$ cat src/rtl/tagged_union_unpacker.sv
// Tagged int/byte union reader: holds one accepted union word and serialises
// it onto a byte-wide valid/ready stream. Int-tagged words emit every lane;
// byte-tagged words emit only the aliased low lane.
module tagged_union_unpacker #(
  parameter int unsigned NUM_BYTES = 4,
  parameter bit          MSB_FIRST = 1'b0,
  parameter int unsigned CNT_W     = 16
) (
  input  logic                   clk,
  input  logic                   rst_n,
  input  logic                   in_valid,
  output logic                   in_ready,
  input  logic                   in_tag,
  input  logic [8*NUM_BYTES-1:0] in_data,
  output logic                   out_valid,
  input  logic                   out_ready,
  output logic [7:0]             out_byte,
  output logic                   out_last,
  output logic [CNT_W-1:0]       word_count
);

  localparam int unsigned DATA_W = 8 * NUM_BYTES;
  localparam int unsigned IDX_W  = (NUM_BYTES > 1) ? $clog2(NUM_BYTES) : 1;

  typedef enum logic {IDLE, EMIT} state_e;

  state_e             state_q, state_d;
  logic [DATA_W-1:0]  data_q, data_d;
  logic               tag_q, tag_d;
  logic [IDX_W-1:0]   idx_q, idx_d;
  logic [7:0]         byte_q, byte_d;
  logic               last_q, last_d;
  logic [CNT_W-1:0]   cnt_q, cnt_d;
  logic               xfer;
  logic               last_xfer;
  logic [IDX_W-1:0]   next_idx;

  // Select the byte for emission slot idx; byte-tag words always map to lane 0.
  function automatic logic [7:0] pick_lane(input logic [DATA_W-1:0] data,
                                           input logic              tag,
                                           input logic [IDX_W-1:0]  idx);
    logic [IDX_W-1:0] lane;
    logic [7:0]       b;
    lane = (MSB_FIRST && tag) ? (IDX_W'(NUM_BYTES - 1) - idx) : idx;
    b    = 8'h00;
    for (int unsigned l = 0; l < NUM_BYTES; l++) begin
      if (IDX_W'(l) == lane) b = data[8*l +: 8];
    end
    return b;
  endfunction

  // Next-state, accept and emit logic; in_ready is the only combinational output.
  always_comb begin
    state_d   = state_q;
    data_d    = data_q;
    tag_d     = tag_q;
    idx_d     = idx_q;
    byte_d    = byte_q;
    last_d    = last_q;
    cnt_d     = cnt_q;
    xfer      = (state_q == EMIT) && out_ready;
    last_xfer = xfer && last_q;
    in_ready  = (state_q == IDLE) || last_xfer;
    next_idx  = idx_q + IDX_W'(1);

    if (last_xfer) begin
      cnt_d   = cnt_q + CNT_W'(1);
      state_d = IDLE;
    end else if (xfer) begin
      // Only int words reach here, so the word ends at lane NUM_BYTES-1.
      idx_d  = next_idx;
      byte_d = pick_lane(data_q, tag_q, next_idx);
      last_d = (next_idx == IDX_W'(NUM_BYTES - 1));
    end

    // Accept overrides the IDLE return so back-to-back words leave no bubble.
    if (in_valid && in_ready) begin
      state_d = EMIT;
      data_d  = in_data;
      tag_d   = in_tag;
      idx_d   = '0;
      byte_d  = pick_lane(in_data, in_tag, '0);
      last_d  = !in_tag || (NUM_BYTES == 1);
    end
  end

  // State and holding registers.
  always_ff @(posedge clk or negedge rst_n) begin
    if (!rst_n) begin
      state_q <= IDLE;
      data_q  <= '0;
      tag_q   <= 1'b0;
      idx_q   <= '0;
      byte_q  <= 8'h00;
      last_q  <= 1'b0;
      cnt_q   <= '0;
    end else begin
      state_q <= state_d;
      data_q  <= data_d;
      tag_q   <= tag_d;
      idx_q   <= idx_d;
      byte_q  <= byte_d;
      last_q  <= last_d;
      cnt_q   <= cnt_d;
    end
  end

  assign out_valid  = (state_q == EMIT);
  assign out_byte   = byte_q;
  assign out_last   = last_q;
  assign word_count = cnt_q;

endmodule
$ cat config.mk
export PLATFORM = asap7
export DESIGN_NAME = tagged_union_unpacker
export DESIGN_NICKNAME = d
export VERILOG_FILES = /design/src/rtl/tagged_union_unpacker.sv
export SDC_FILE = /design/constraint.sdc
export NUM_CORES = 1
export LEC_CHECK = 0
export CORE_MARGIN = 1
export CORE_UTILIZATION = 59
export CORNER = WC
export DETAILED_ROUTE_END_ITERATION = 7
export DONT_BUFFER_PORTS = 1
export PLACE_DENSITY = 0.78
export RECOVER_POWER = 25
export SETUP_SLACK_MARGIN = 30.0
export SLEW_MARGIN = 20
export SYNTH_ARGS = -nofsm -noshare
export SYNTH_HDL_FRONTEND = slang
export SYNTH_SLANG_ARGS = --single-unit
$ cat constraint.sdc
# times in ps, capacitances in fF
create_clock -name clk -period 494 [get_ports clk]
set_clock_uncertainty 15 [all_clocks]
set_input_delay 49.4 -clock clk [delete_from_list [all_inputs] [get_ports clk]]
set_output_delay 49.4 -clock clk [all_outputs]
set_load 0.5 [all_outputs]
# == After elaboration in Yosys (flattened, before gate mapping) ==
# Cells that the tools add are included.
# totals
register_bits,60
in_bits,37
out_inout_bits,27
wordCells,38
# classes
add_sub_neg,2
eq_ne,5
muxes,15
bitwise,1
reduce_logical,9
# ops
op,count
$mux 8,7
$add 16x1->16 const B,1
$mux 2,3
$mux 1,5
$eq 2x2->1 const A,2
$reduce_bool 2->1,2
$logic_and 1x1->1,3
$add 2x1->2 const B,1
$eq 1x2->1 const A,1
$eq 2x2->1 const B,1
$logic_not 2->1,1
$ne 2x1->1 const B,1
$reduce_and 2->1,1
$logic_not 1->1,1
$logic_or 1x1->1,1
$not 1->1,1

# == Logic depth before layout (Yosys ltp) ==
# Gate-level depths: netlist (run 1).
# depth
word_depth,9
ltp_mapped,6

# == Worst setup path after synthesis (run 1) ==
# Ideal clock, no wire load.
# synth_path
path_kind,register to register
start,register cnt_q[2] (netlist: word_count[2])
end,register cnt_q[13] (netlist: word_count[13])
setup_ps,37.2
t_arrival_ps,348.5
t_required_ps,441.8
path_slack_ps,93.3
path_stages_with_launch,6
n_path_buf,1
period_less_slack_ps,400.7
path_cell_list,DFFASRHQNx1 -> OR3x1 -> OR4x1 -> BUFx6f -> OR4x1 -> XNOR2x1
# synth_between
elab_chain_len,1
# synth_lines
element,line_no,source
start: declaration,33,"logic [CNT_W-1:0] cnt_q, cnt_d;"
start signal: assignment,104,cnt_q <= cnt_d;
$add 16x1->16,67,cnt_d = cnt_q + CNT_W'(1);
# No other way between the ends.
# A chain may end at the register's enable or synchronous reset.

# == Worst setup path after layout (run 1) ==
# layout_path
start,register cnt_q[2] (netlist: word_count[2])
end,register cnt_q[7] (netlist: word_count[7])
# Same word-level chain as after synthesis.

==> results of run 1 <==
[final timing paths]
check,from,to,slack [ps],depth (start not counted)
worst max-delay path,word_count[2],word_count[7],50,4
worst min-delay path,in_data[28],data_q[28],10,4
max in group asynchronous,rst_n,data_q[7],277,4
worst max register to register,word_count[2],word_count[7],50,4
worst min register to register,data_q[0],data_q[0],88,2
min in group asynchronous,rst_n,word_count[2],99,4
[registers in the layout, indices dropped and copies added, names as in the netlist]
| register | cells |
|---|---|
| out_byte | 8 |
| idx_q | 2 |
| out_valid | 1 |
| word_count | 16 |
| data_q | 32 |
| out_last | 1 |
[report_power, final]
group,switching [W],internal (W)
registers,0.0000341,0.000167
logic,0.0000906,0.0000998
clock network,0.0000401,0.0000447
total,0.000165,0.000311
[through the flow]
stage | hold WS (ps) | area (um^2) | worst slack, ps | std cells
after floorplan | 6.15 | 47.2 | 93.3 | 360
after global placement | 8.05 | 47.8 | 52.8 | 407
after detailed placement | 7.53 | 47.8 | 46.5 | 407
after CTS | 1.04 | 56.4 | 40.6 | 513
after global routing | 4.12 | 56.3 | 35.6 | 514
final | 9.90 | 56.3 | 50.1 | 514
[worst max-delay path: cells and delay by family (launching register included)]
family                    cells  cell delay (ps)
and+or+nand+nor               3              239
DFF                           1              115
xor gates and xnor gates      1               47
[Yosys cell counts]
| master | instances |
|---|---|
| AND2x2 | 5 |
| AND3x1 | 17 |
| AO21x1 | 43 |
| AO22x1 | 1 |
| AOI21x1 | 16 |
| AOI22x1 | 8 |
| BUFx2 | 16 |
| BUFx3 | 5 |
| BUFx6f | 1 |
| DFFASRHQNx1 | 60 |
| INVx1 | 43 |
| INVx2 | 1 |
| NAND2x1 | 18 |
| OA211x2 | 16 |
| OAI21x1 | 5 |
| OR2x2 | 1 |
| OR3x1 | 17 |
| OR4x1 | 12 |
| OR5x1 | 1 |
| TIEHIx1 | 1 |
| XNOR2x1 | 5 |
| XNOR2x2 | 9 |
[what timing repair did]
action	CTS	global route
endpoints found under the hold margin	102	10
setup endpoints to repair	0	1
hold buffers	90	1
[area by class of cell]
type / instances / area (um^2)
Clock buffer: 14 / 1.59
Tie cell: 60 / 2.62
Timing Repair Buffer: 98 / 7.29
Multi-Input combinational cell: 174 / 18.1
Clock inverter: 2 / 0.146
Fill cell: 370 / 16.0
Inverter: 44 / 1.94
Sequential cell: 60 / 22.7
Tap cell: 62 / 1.81
[cells by family (layout without fill, tap and decap cells)]
kind of cell    Yosys count  in the layout  share of synthesized area
flops                    60             60                      0.510
xor+xnor                 14             14                     0.0520
other cells               1             60                   0.000981
simple gates             71             71                      0.144
compound gates           89             89                      0.210
buf+inv                  66            158                     0.0827
[per-layer routing]
metal  track usage  vias to the layer above
M1               -                     1238
M2           0.225                     1805
M3           0.203                      238
M4          0.0335                       45
M5          0.0334                        0
M6               0                        0
M7               0                        -
==> reports/metrics.cfg, run 1 <==
[run_status]
outcome=complete, but fails checks
violations=slew limit

[detailed_routing]
drt_pass1_iterations=3
drtIter0Drc=135
wl_m4_um=117
vias=3326
antenna_left=0
drc=0
wirelength_um=901
top_layer=M5
wl_m2_um=307
wl_per_cell_um=1.75
vias_per_cell=6.47
wl_m3_um=439

[die]
start_util=0.617
coreArea_um2=72.3
rows=31
die-area_um2=114
io_pins=64
die_y_um=10.7
dieWidth_um=10.7

[clock_network]
cts_buffer_depth=2
cts_made_buffers=9
cts_tree=built
clk_latency_ps=93
postCtsSetupRepairBufs=0
clkTransAtPathRegs_ps=47
clockRootBuffer=BUFx2
h-tree-depth=3
clock-sinks=60

[placed_design]
gp_congestion=0.550
io_buffers=0
dp_hpwl_um=572

[finish]
layout_common_cells=BUFx2, DFFASRHQNx1, TIEHIx1
nNetsFinal=484
drive_above_1_share=0.327
final_util=0.778
layout_commonest_cell=BUFx2
area_growth_syn_to_layout_pct=26.2
diodes=0

[timing]
setup_viol=0
slew_headroom=-0.222
worst_slew_pin_slew_ps=391
timing.fmax_ghz=2.25
finalCritPeriodShare=0.899
rsz0062_at_grt=no
hold_viol_final=0
min_period_ps=444
fin_setup_tns_ps=0
drv_slew=61

[logic_synthesis]
synth_top_cell_by_area=DFFASRHQNx1
syn_avg_cell_area_um2=0.148
yosysUniqueCellTypes=22
yosysWarnings=1
ys_ff_latch=60
synthesis.area_um2=44.6
synth_top_area_frac=0.510
synth.area.top_cells=DFFASRHQNx1, AO21x1, INVx1
synthCells=301
ys_seq_area_frac=0.510

[critical_path]
worstSetupPathType=register to register
cp-start-kind=register
end_kind=register
crit_arrival_ps=495
required_ps=545
slowest_delay_ps=115
worst-path-max-fanout=14
cp_cell_sequence=OR3x1 > OR4x2 > OR5x1 > XNOR2x2
crit_slowest_cell=DFFASRHQNx1

[global_route]
grt_pass1_wl_um=1460
grtUsageTotal=0.101
grt_pass1_vias=3091
grt_start_max_net_pins=61
gr-total-overflow=0

[flow_run]
cap_violations=0

[power_and_ir_drop]
leakagePower_nw=496
power_density_nw_per_um2=8470
ir_worst_vdd_uv=2640
finalPower_w=0.000476

[min_path]
hold_class=input port to register

Power figures use the tool's default switching activity.
==> inputs of run 2 (changes only) <==
--- a/config.mk
+++ b/config.mk
@@ -11,7 +11,7 @@
 export DETAILED_ROUTE_END_ITERATION = 7
 export DONT_BUFFER_PORTS = 1
 export PLACE_DENSITY = 0.78
-export RECOVER_POWER = 25
+export RECOVER_POWER = 100
 export SETUP_SLACK_MARGIN = 30.0
 export SLEW_MARGIN = 20
 export SYNTH_ARGS = -nofsm -noshare
==> reports/metrics.cfg, run 2 (synthesized netlist as in run 1, its figures left out) <==
[run_status]
outcome=complete, but fails checks
violations=slew limit

[flow_run]
cap_violations=0  ; unchanged

[critical_path]
cp-start-kind=register
slowest_delay_ps=115  ; about the same
crit_arrival_ps=508  ; +13 ps
rr_endpoint=word_count[7]
required_ps=546  ; about the same
worstSetupPathType=register to register
crit_slowest_cell=DFFASRHQNx1
r2r_slack_ps=38  ; -12 ps
end_kind=register
rr_worst_depth=4  ; unchanged
cp_cell_sequence=OR3x1 > OR4x1 > OR5x1 > XNOR2x2
r2r_start=word_count[2]
worst-path-max-fanout=14  ; unchanged

[timing]
fin_setup_tns_ps=0  ; unchanged
drv_slew=61  ; unchanged
slew_headroom=-0.223  ; -0.00103
min_period_ps=456  ; +11.7 ps
worst_slew_pin_slew_ps=391  ; +0.329 ps
finalCritPeriodShare=0.922  ; +0.0236
timing.fmax_ghz=2.20  ; -2.6%
setup_viol=0  ; unchanged
hold_viol_final=0  ; unchanged
rsz0062_at_grt=no

[global_route]
grt_pass1_wl_um=1460  ; unchanged
grt_pass1_vias=3091  ; unchanged
grtUsageTotal=0.101  ; unchanged
gr-total-overflow=0  ; unchanged
grt_start_max_net_pins=61  ; unchanged

[detailed_routing]
vias=3362  ; +1.1%
wirelength_um=898  ; -0.33%
drc=0  ; unchanged
drtIter0Drc=141  ; +4.4%
drt_pass1_iterations=3  ; unchanged
wl_per_cell_um=1.75  ; -0.33%
antenna_left=0  ; unchanged
vias_per_cell=6.54  ; +1.1%

[finish]
layout_commonest_cell=BUFx2
layout_common_cells=BUFx2, DFFASRHQNx1, TIEHIx1
nNetsFinal=484  ; unchanged
diodes=0  ; unchanged
largest_register_ffs=32  ; unchanged
area_growth_syn_to_layout_pct=26.2  ; about the same
drive_above_1_share=0.323  ; -0.00442
regMostFlops=data_q

[clock_network]
clk_latency_ps=94  ; about the same
clkTransAtPathRegs_ps=47  ; about the same
cts_buffer_depth=2  ; unchanged
clockRootBuffer=BUFx2
cts_made_buffers=9  ; unchanged
cts_tree=built
h-tree-depth=3  ; unchanged
clock-sinks=60  ; unchanged

[die]
rows=31  ; unchanged
die-area_um2=114  ; unchanged
dieWidth_um=10.7  ; unchanged
coreArea_um2=72.3  ; unchanged
io_pins=64  ; unchanged
start_util=0.617  ; unchanged
die_y_um=10.7  ; unchanged

[power_and_ir_drop]
comb_power_share=0.400  ; about the same
leakagePower_nw=495  ; -0.15%
p_sw_frac=0.346  ; about the same
clockPowerShare=0.179  ; about the same
ir_worst_vdd_uv=2640  ; about the same
power_density_nw_per_um2=8470  ; about the same
switching_power_w=0.000165  ; about the same
p_seq_frac=0.422  ; about the same
finalPower_w=0.000476  ; about the same
internal-power_w=0.000311  ; about the same

[placed_design]
io_buffers=0  ; unchanged
dp_hpwl_um=572  ; unchanged
gp_congestion=0.550  ; unchanged

[min_path]
hold_class=input port to register
hold_end=data_q[31]
hold_start=in_data[31]
hold_depth=4  ; unchanged

## run 2: changes by cell type in the layout (fill, tap and decap cells not counted)
| cell | previous run | this run |
|---|---|---|
| INVx1 | 43 | 44 |
| INVx2 | 1 | 0 |
| OR4x1 | 11 | 12 |
| OR4x2 | 1 | 0 |
## run 2: timing repair
action,in CTS,in global routing
endpoints found under the setup margin,0,1
hold buffers,90,1
setup buffers,0,0
endpoints found under the hold margin,102,10
## run 2: stage by stage
stage	instances	instance area (um^2)	hold WS [ps]	worst slack (ps)	util
2_1_floorplan	360	47.2	6.15	93.3	-
3_3_place_gp	407	47.8	8.05	52.8	0.661
5_1_grt	514	56.2	4.12	19.6	0.778
4_1_cts	513	56.4	1.04	40.6	0.779
3_5_place_dp	407	47.8	7.53	46.5	0.661
6_report	514	56.2	9.10	38.5	0.778
## run 2: power groups by stage
stage | clock network (W) | registers, W | logic (W)
4_1_cts | 0.0000845 | 0.000200 | 0.000189
6_report | 0.0000852 | 0.000201 | 0.000190
3_3_place_gp | 0 | 0.000203 | 0.000161
3_5_place_dp | 0 | 0.000204 | 0.000162
5_1_grt | 0.0000882 | 0.000204 | 0.000201
2_1_floorplan | 0 | 0.000195 | 0.000157
## run 2: cell type report
| type | count | area [um^2] |
|---|---|---|
| clock buffers | 14 | 1.59 |
| clock inverters | 2 | 0.146 |
| fillers | 369 | 16.1 |
| inverters | 44 | 1.92 |
| multi-input cells | 174 | 18.1 |
| flip-flops and latches | 60 | 22.7 |
| well taps | 62 | 1.81 |
| tie cells | 60 | 2.62 |
| repair buffers | 98 | 7.29 |
## run 2: how the worst max path moves through the flow
stage                  start             end  slack, ps  cells past startpoint
2_1_floorplan  word_count[2]  word_count[13]         93                      5
3_3_place_gp   word_count[2]   word_count[7]         53                      4
3_5_place_dp   word_count[1]   word_count[7]         46                      4
4_1_cts        word_count[1]   word_count[7]         41                      4
5_1_grt             out_last        in_ready         20                      3
6_report       word_count[2]   word_count[7]         38                      4
## run 2: critical path, delay by kind of cell, from the launching register on
family | cells | cell delay [ps]
flops | 1 | 115
simple gates | 3 | 251
xor+xnor | 1 | 47
## run 2: metal layers
| layer | up-vias | track usage | wire length [um] |
|---|---|---|---|
| M7 | - | 0 | 0 |
| M2 | 1826 | 0.225 | 305 |
| M4 | 43 | 0.0335 | 118 |
| M3 | 255 | 0.203 | 437 |
| M1 | 1238 | - | - |
| M5 | 0 | 0.0334 | 36 |
| M6 | 0 | 0 | 0 |
==> inputs of run 3 (changes only) <==
==> constraint.sdc (replaced) <==
# times in ps, capacitances in fF
create_clock -name clk -period 440 [get_ports clk]
set_clock_uncertainty 15 [all_clocks]
set_input_delay 44 -clock clk [delete_from_list [all_inputs] [get_ports clk]]
set_output_delay 44 -clock clk [all_outputs]
set_load 0.5 [all_outputs]
==> reports/metrics.cfg, run 3 (synthesized netlist as in run 1, its figures left out) <==
[detailed_routing]
wl_per_cell_um=1.77  ; +1.5%
drtIter0Drc=105  ; -26%
vias=3378  ; +0.48%
vias_per_cell=6.43  ; -1.6%
drc=0  ; unchanged
antenna_left=0  ; unchanged
wirelength_um=931  ; +3.7%
drt_pass1_iterations=3  ; unchanged

[timing]
fin_setup_tns_ps=0  ; unchanged
hold_viol_final=0  ; unchanged
setup_viol=0  ; unchanged
rsz0062_at_grt=yes
finalCritPeriodShare=0.939  ; +0.0171
drv_slew=61  ; unchanged
slew_headroom=-0.241  ; -0.0178
worst_slew_pin_slew_ps=397  ; +5.70 ps
timing.fmax_ghz=2.42  ; +10%
min_period_ps=413  ; -42.3 ps

[finish]
drive_above_1_share=0.341  ; +0.0182
layout_common_cells=BUFx2, DFFASRHQNx1, TIEHIx1
layout_commonest_cell=BUFx2
nNetsFinal=499  ; +3.1%
area_growth_syn_to_layout_pct=27.4
diodes=0  ; unchanged
regMostFlops=data_q
final.fill_count=388  ; +5.1%
largest_register_ffs=32  ; unchanged

[global_route]
grt_pass1_wl_um=1520  ; +4.4%
grt_start_max_net_pins=61  ; unchanged
grtUsageTotal=0.106  ; +0.00486
grt_pass1_vias=3165  ; +2.4%
gr-total-overflow=0  ; unchanged

[power_and_ir_drop]
leakagePower_nw=503  ; +1.5%
finalPower_w=0.000517  ; +8.6%
power_density_nw_per_um2=9100  ; +7.5%
ir_worst_vdd_uv=2410  ; -8.7%

[clock_network]
clock-sinks=60  ; unchanged
h-tree-depth=3  ; unchanged
cts_buffer_depth=2  ; unchanged
cts_made_buffers=9  ; unchanged
cts_tree=built
clk_latency_ps=91  ; -3 ps
clkTransAtPathRegs_ps=43  ; -4 ps
clockRootBuffer=BUFx2

[placed_design]
dp_hpwl_um=602  ; +5.4%
io_buffers=0  ; unchanged
gp_congestion=0.537  ; -2.3%

[min_path]
hold_class=input port to register

[critical_path]
end_kind=register
required_ps=488  ; -58 ps
cp_top_family=buffers and inverters
slowest_delay_ps=107  ; -8 ps
crit_arrival_ps=461  ; -47 ps
cp-start-kind=register
critPathBufInv=3  ; +3
worstSetupPathType=register to register
cp_cell_sequence=INVx1 > AO21x2 > BUFx5 > AND3x1 > BUFx2 > AO21x1
worst-path-max-fanout=19  ; +5
crit_slowest_cell=DFFASRHQNx1

[die]
coreArea_um2=72.3  ; unchanged
dieWidth_um=10.7  ; unchanged
start_util=0.617  ; unchanged
rows=31  ; unchanged
io_pins=64  ; unchanged
die_y_um=10.7  ; unchanged
die-area_um2=114  ; unchanged

[flow_run]
cap_violations=0  ; unchanged

[run_status]
violations=slew limit
outcome=complete, but fails checks

run 3: changes by cell type in the layout (fill, tap and decap cells not counted), sizes merged:
cell	previous run	this run
BUF	112	125
INV	46	44
run 3: worst paths after layout:
path | from | endpoint | slack [ps] | cells past startpoint
max reg2reg | out_last | data_q[6] | 27 | 6
max | out_last | data_q[6] | 27 | 6
min reg2reg | data_q[0] | data_q[0] | 87 | 2
min | in_data[31] | data_q[31] | 8 | 4
max in group asynchronous | rst_n | out_byte[0] | 222 | 4
min in group asynchronous | rst_n | word_count[8] | 104 | 4
run 3: layer usage:
metal,up-vias,global-route usage,wire length (um)
M1,1266,-,-
M7,-,0,0
M3,239,0.210,461
M4,45,0.0310,101
M2,1828,0.240,325
M5,0,0.0394,42
M6,0,0,0
run 3: final cells by class:
type                    instances  area, um^2  share of cell area
multi-input cells             174        18.1               0.319
tie cells                      60        2.62              0.0462
flip-flops and latches         60        22.7               0.400
inverters                      44        1.92              0.0339
well taps                      62        1.81              0.0318
clock buffers                  12       0.977              0.0172
repair buffers                113        8.60               0.151
run 3: tightest hold or removal path, stage by stage:
cell and delay (ps):
BUFx2 23, AND3x1 21, BUFx2 26, AO21x1 26
run 3: report_power, final:
| part | switching, W | leakage [nW] | internal, W | total (W) |
|---|---|---|---|---|
| combinational | 0.000111 | 345 | 0.000120 | 0.000232 |
| clock | 0.0000404 | 13.7 | 0.0000254 | 0.0000658 |
| sequential | 0.0000323 | 144 | 0.000187 | 0.000220 |
run 3: repair_timing:
item | CTS | global route
hold buffers | 89 | 3
setup buffers | 4 | 2
endpoints found under the hold margin | 104 | 3
endpoints found under the setup margin | 6 | 6
pin swaps | 1 | 2
run 3: stage by stage:
step	cell area, um^2	setup WS, ps	std cells	hold slack [ps]	util
6_report	56.8	26.7	525	7.62	0.786
5_1_grt	56.8	11.5	525	0.246	0.786
4_1_cts	56.7	36.2	520	1.80	0.783
3_5_place_dp	48.6	16.1	415	2.23	0.671
3_3_place_gp	48.6	22.2	415	2.54	0.671
2_1_floorplan	47.2	39.3	360	0.752	-
